### src/rtl/shared_lane_pkg.sv
// Shared definitions for the shared-lane arbiter: FSM state encoding and default sizing.
// Latency: none (types and constants only).
// Backpressure: not applicable.
package shared_lane_pkg;

  typedef enum logic {LANE_IDLE, LANE_BURST} lane_state_e;

  localparam int NUM_REQ_DEF   = 4;
  localparam int DATA_W_DEF    = 2;
  localparam int MAX_BURST_DEF = 4;

endpackage

### src/rtl/shared_lane_arbiter_rr_pick.sv
// Cyclic first-valid search: lowest requester index at or after rr_ptr, wrapping around.
// Latency: purely combinational.
// Backpressure: none; the caller decides when the pick is used.
module rr_pick
  import shared_lane_pkg::*;
#(
  parameter int NUM_REQ = NUM_REQ_DEF,
  parameter int IDX_W   = $clog2(NUM_REQ)
)(
  input  logic [NUM_REQ-1:0] req,
  input  logic [IDX_W-1:0]   rr_ptr,
  output logic               any_valid,
  output logic [IDX_W-1:0]   pick
);

  logic [IDX_W-1:0] cand;

  // Walk offsets from farthest to nearest so the nearest valid requester overwrites last.
  always_comb begin
    any_valid = |req;
    pick      = rr_ptr;
    cand      = '0;
    for (int i = NUM_REQ - 1; i >= 0; i--) begin
      cand = IDX_W'((int'(rr_ptr) + i) % NUM_REQ);
      if (req[cand]) pick = cand;
    end
  end

endmodule

### src/rtl/shared_lane_arbiter.sv
// Round-robin sequencer granting one narrow output lane to one requester per burst.
// Latency: grant one cycle after a request is seen idle; accepted beat visible on out_* next cycle.
// Backpressure: owner's req_ready drops while the output stage is full and out_ready is low.
module shared_lane_arbiter
  import shared_lane_pkg::*;
#(
  parameter int NUM_REQ   = NUM_REQ_DEF,
  parameter int DATA_W    = DATA_W_DEF,
  parameter int MAX_BURST = MAX_BURST_DEF
)(
  input  logic                       clk,
  input  logic                       rst,
  input  logic [NUM_REQ-1:0]         req_valid,
  input  logic [NUM_REQ-1:0]         req_last,
  input  logic [NUM_REQ*DATA_W-1:0]  req_data,
  output logic [NUM_REQ-1:0]         req_ready,
  output logic                       out_valid,
  output logic [DATA_W-1:0]          out_data,
  output logic [$clog2(NUM_REQ)-1:0] out_owner,
  input  logic                       out_ready,
  output logic                       busy
);

  localparam int OW = $clog2(NUM_REQ);
  localparam int CW = $clog2(MAX_BURST + 1);
  // beat_cnt value at which the next accepted beat is the last one allowed
  localparam logic [CW-1:0] LAST_BEAT = CW'(MAX_BURST - 1);
  localparam logic [OW-1:0] LAST_REQ  = OW'(NUM_REQ - 1);

  lane_state_e   state, state_nxt;
  logic [OW-1:0] owner, rr_ptr, pick;
  logic [CW-1:0] beat_cnt;
  logic          any_valid, stage_free, accept, burst_end;

  rr_pick #(.NUM_REQ(NUM_REQ)) u_pick (
    .req       (req_valid),
    .rr_ptr    (rr_ptr),
    .any_valid (any_valid),
    .pick      (pick)
  );

  // The output stage can take a beat when empty or draining this cycle.
  assign stage_free = !out_valid || out_ready;
  assign accept     = (state == LANE_BURST) && req_valid[owner] && stage_free;
  assign burst_end  = accept && (req_last[owner] || (beat_cnt == LAST_BEAT));

  // Next state and per-requester ready; only the owner can ever see ready.
  always_comb begin
    state_nxt = state;
    req_ready = '0;
    busy      = 1'b0;
    case (state)
      LANE_IDLE: begin
        if (any_valid) state_nxt = LANE_BURST;
      end
      LANE_BURST: begin
        busy             = 1'b1;
        req_ready[owner] = stage_free;
        if (burst_end) state_nxt = LANE_IDLE;
      end
      default: state_nxt = LANE_IDLE;
    endcase
  end

  // State register.
  always_ff @(posedge clk or posedge rst) begin
    if (rst) state <= LANE_IDLE;
    else     state <= state_nxt;
  end

  // Grant capture, beat counting and pointer advance at burst end.
  always_ff @(posedge clk or posedge rst) begin
    if (rst) begin
      owner    <= '0;
      beat_cnt <= '0;
      rr_ptr   <= '0;
    end else if (state == LANE_IDLE && any_valid) begin
      owner    <= pick;
      beat_cnt <= '0;
    end else if (accept) begin
      beat_cnt <= beat_cnt + 1'b1;
      if (burst_end) rr_ptr <= (owner == LAST_REQ) ? '0 : owner + 1'b1;
    end
  end

  // Single registered output stage; a new beat overwrites a draining one without a bubble.
  always_ff @(posedge clk or posedge rst) begin
    if (rst) begin
      out_valid <= 1'b0;
      out_data  <= '0;
      out_owner <= '0;
    end else if (accept) begin
      out_valid <= 1'b1;
      out_data  <= req_data[owner*DATA_W +: DATA_W];
      out_owner <= owner;
    end else if (out_ready) begin
      out_valid <= 1'b0;
    end
  end

endmodule
### config.mk
export PLATFORM = ihp-sg13g2
export DESIGN_NAME = shared_lane_arbiter
export DESIGN_NICKNAME = d
export VERILOG_FILES = /design/src/rtl/shared_lane_pkg.sv /design/src/rtl/shared_lane_arbiter_rr_pick.sv /design/src/rtl/shared_lane_arbiter.sv
export SDC_FILE = /design/constraint.sdc
export NUM_CORES = 1
export LEC_CHECK = 0
export BUFFER_PORTS_ARGS = -buffer_cell sg13g2_buf_4
export CAP_MARGIN = 5
export CELL_PAD_IN_SITES_DETAIL_PLACEMENT = 1
export CELL_PAD_IN_SITES_GLOBAL_PLACEMENT = 1
export CORE_AREA = 24 24 87 90
export CTS_BUF_LIST = sg13g2_buf_8
export DETAILED_ROUTE_END_ITERATION = 7
export DIE_AREA = 0 0 111 114
export MAX_ROUTING_LAYER = Metal4
export PLACE_DENSITY = 0.79
export SYNTH_ARGS = -nofsm -noshare
export SYNTH_HDL_FRONTEND = slang
export SYNTH_SLANG_ARGS = --single-unit
### constraint.sdc
create_clock -name clk -period 2.6 [get_ports clk]
set_input_delay 0.26 -clock clk [delete_from_list [all_inputs] [get_ports clk]]
set_output_delay 0.26 -clock clk [all_outputs]
set_load 0.005 [all_outputs]
==> flow_metrics.env <==
export IMPL_drv_fanout=0
export IMPL_crit_fanout=8
export IMPL_hold_depth=2
export IMPL_grt_pass1_vias=747
export IMPL_die_height_um=114
export IMPL_synth_nets=94
export IMPL_status="finished clean"
export IMPL_core_region_area_um2=3800
export IMPL_cts_setup_buffers=0
export IMPL_end_kind="output pin"
export IMPL_path_clk_slew_ns=0.03
export IMPL_num_vias=663
export IMPL_ys_warnings_count=1
export IMPL_final_cell_mix="buf_4 (28), dfrbpq_1 (13), inv_1 (9)"
export IMPL_worstMarginPinSlew_ns=0.263
export IMPL_drt_vias_per_instance=6.14
export IMPL_arrival_ns=1.04
export IMPL_maxSlewViolCount=0
export IMPL_die_area_um2=12700
export IMPL_pre_cts_ws_ns=1.35
export IMPL_syn_area_um2=1400
export IMPL_place_gp_congestion=0.667
export IMPL_ir_drop_uv=5130
export IMPL_power_mw=0.958
export IMPL_slew_headroom_pct=89.5
export IMPL_cts_num_sinks=13
export IMPL_dr_first_iter_drc_count=65
export IMPL_fin_tns_setup_ns=0
export IMPL_num_fill_cells=249
export IMPL_clock_latency_ns=0.13
export IMPL_skew_ns=0.000158
export IMPL_layout_commonest_cell="buf_4"
export IMPL_multi_input_area_um2=646
export IMPL_drt_pass1_iter_count=4
export IMPL_ctsResizeCount=0
export IMPL_cts_tree="done"
export IMPL_maxCapViolCount=0
export IMPL_setup_violations=0
export IMPL_chipWidth_um=111
export IMPL_hp_class="flip-flop to flip-flop"
export IMPL_ioPinCount=29
export IMPL_grt_setup_unrepaired="false"
export IMPL_drc_errors=0
export IMPL_ys_ff_latch=13
export IMPL_clock_fmax_ghz=0.771
export IMPL_ant_nets=0
export IMPL_holdBufCountCts=0
export IMPL_synthCells=75
export IMPL_critPathRequiredTime_ns=2.34
export IMPL_metal3_length_um=1490
export IMPL_cts_buffers=3
export IMPL_grt_pass1_wl_um=5160
export IMPL_p_per_area_nw_per_um2=521
export IMPL_routedWlPerCell_um=30.2
export IMPL_register_area_um2=637
export IMPL_start_kind="flip-flop"
export IMPL_wl_metal2_um=1740
export IMPL_portBuffers=28
export IMPL_antenna_found_initial=0
export IMPL_critPathKind="flip-flop to output pin"
export IMPL_route_metal4_wl_um=34
export IMPL_layout_cells_non_filler=108
export IMPL_htreeDepth=1
export IMPL_r2r_cells=5
export IMPL_finalHoldViolations=0
export IMPL_placed_cells=104
export IMPL_overflow=0
export IMPL_tap_cells=0
export IMPL_grt_max_degree=9
export IMPL_leakage_nw=129
export IMPL_n_antenna_cell=0
export IMPL_final_setup_worst_slack_ns=1.30
export IMPL_period_share_pct=49.9
export IMPL_ys_seq_area_share_pct=45.5
export IMPL_dpl_hpwl_um=2730
export IMPL_area_delta_synth_final_pct=31.2
export IMPL_cts_root_buf="buf_8"
export IMPL_track_usage_pct=5.34
export IMPL_num_rows=16
export IMPL_clock_path_buffers=2
export IMPL_fin_nets=128
export IMPL_initial_utilization_pct=36.8
export IMPL_drt_total_wl_um=3260
export IMPL_timing_final_crit_period_ns=1.30
export IMPL_synth_cell_types=23
export IMPL_drive_gt1_share_pct=31.5
export IMPL_syn_area_per_cell_um2=18.7
[metrics by stage]
| step | instance area [µm²] | hold WS, ns | util, % |
|---|---|---|---|
| finish | 1840 | 0.289 | 48.3 |
| global route | 1840 | 0.325 | 48.3 |
| CTS | 1840 | 0.291 | 48.3 |
| detailed placement | 1760 | 0.281 | 46.3 |
| global placement | 1760 | 0.279 | 46.3 |
| floorplan | 1400 | 0.270 | - |
[worst paths after layout]
path	from	to	slack, ns
worst min register to register	out_owner[1]	out_owner[1]	0.29
max in group asynchronous	rst	state	1.86
min in group asynchronous	rst	out_owner[0]	0.44
worst max-delay path	owner[0]	req_ready[1]	1.30
worst min-delay path	out_owner[1]	out_owner[1]	0.29
worst max register to register	owner[0]	beat_cnt[2]	1.47
[logic make-up after synthesis]
logic type             Yosys count  share of synthesized area [%]
XOR/XNOR                         2                           2.07
AO/OA/AOI/OAI                   16                           11.5
buffers and inverters           11                           8.42
AND/OR/NAND/NOR                 24                           14.9
multiplexers                     9                           17.6
flip-flops                      13                           45.5
[critical path, cell delays in order (launching register included)]
cell	delay, ns
dfrbpq_1	0.20
buf_1	0.24
inv_1	0.20
nor3_1	0.14
buf_4	0.12
[area by class of cell]
cell class / instances / area share (%)
timing repair buffer: 32 / 23.7
clock inverter: 1 / 0.296
clock buffer: 3 / 3.85
sequential: 13 / 34.6
multi-input combinational: 51 / 35.1
inverter: 8 / 2.37
[report_power, final]
| group | switching [mW] | total (mW) | internal, mW |
|---|---|---|---|
| clock network | 0.0494 | 0.136 | 0.0863 |
| logic | 0.151 | 0.370 | 0.219 |
| registers | 0.0508 | 0.452 | 0.401 |
| total | 0.251 | 0.958 | 0.706 |
[layer usage]
layer	global-route usage (%)	share of wire [%]	vias to the layer above
Metal1	-	-	345
Metal2	9.99	53	307
Metal3	5.85	46	11
Metal4	0	1.0	0
Metal5	-	0	-
[state kept, by name (all words and copies together), names as in the netlist]
signal and cells:
beat_cnt 3, rr_ptr 2, owner 2, out_data 2, out_valid 1, state 1
out_owner 2
[cells in the mapped netlist]
library cell,instances,area [µm²]
a21oi_1,5,45.4
a21oi_2,1,14.5
a221oi_1,2,29.0
buf_16,1,45.4
buf_4,2,29.0
dfrbpq_1,13,637
inv_1,8,43.5
mux2_1,3,54.4
mux2_2,2,39.9
mux4_1,4,152
nand2_1,5,36.3
nand2b_1,2,18.1
nand3_1,2,18.1
nand3b_1,1,12.7
nand4_1,1,10.9
nor2_1,6,43.5
nor2b_1,2,18.1
nor3_1,2,18.1
nor4_1,1,10.9
o21ai_1,8,72.6
or2_1,1,9.07
or3_1,1,12.7
xor2_1,2,29.0
(Power assumes the default switching activity.)
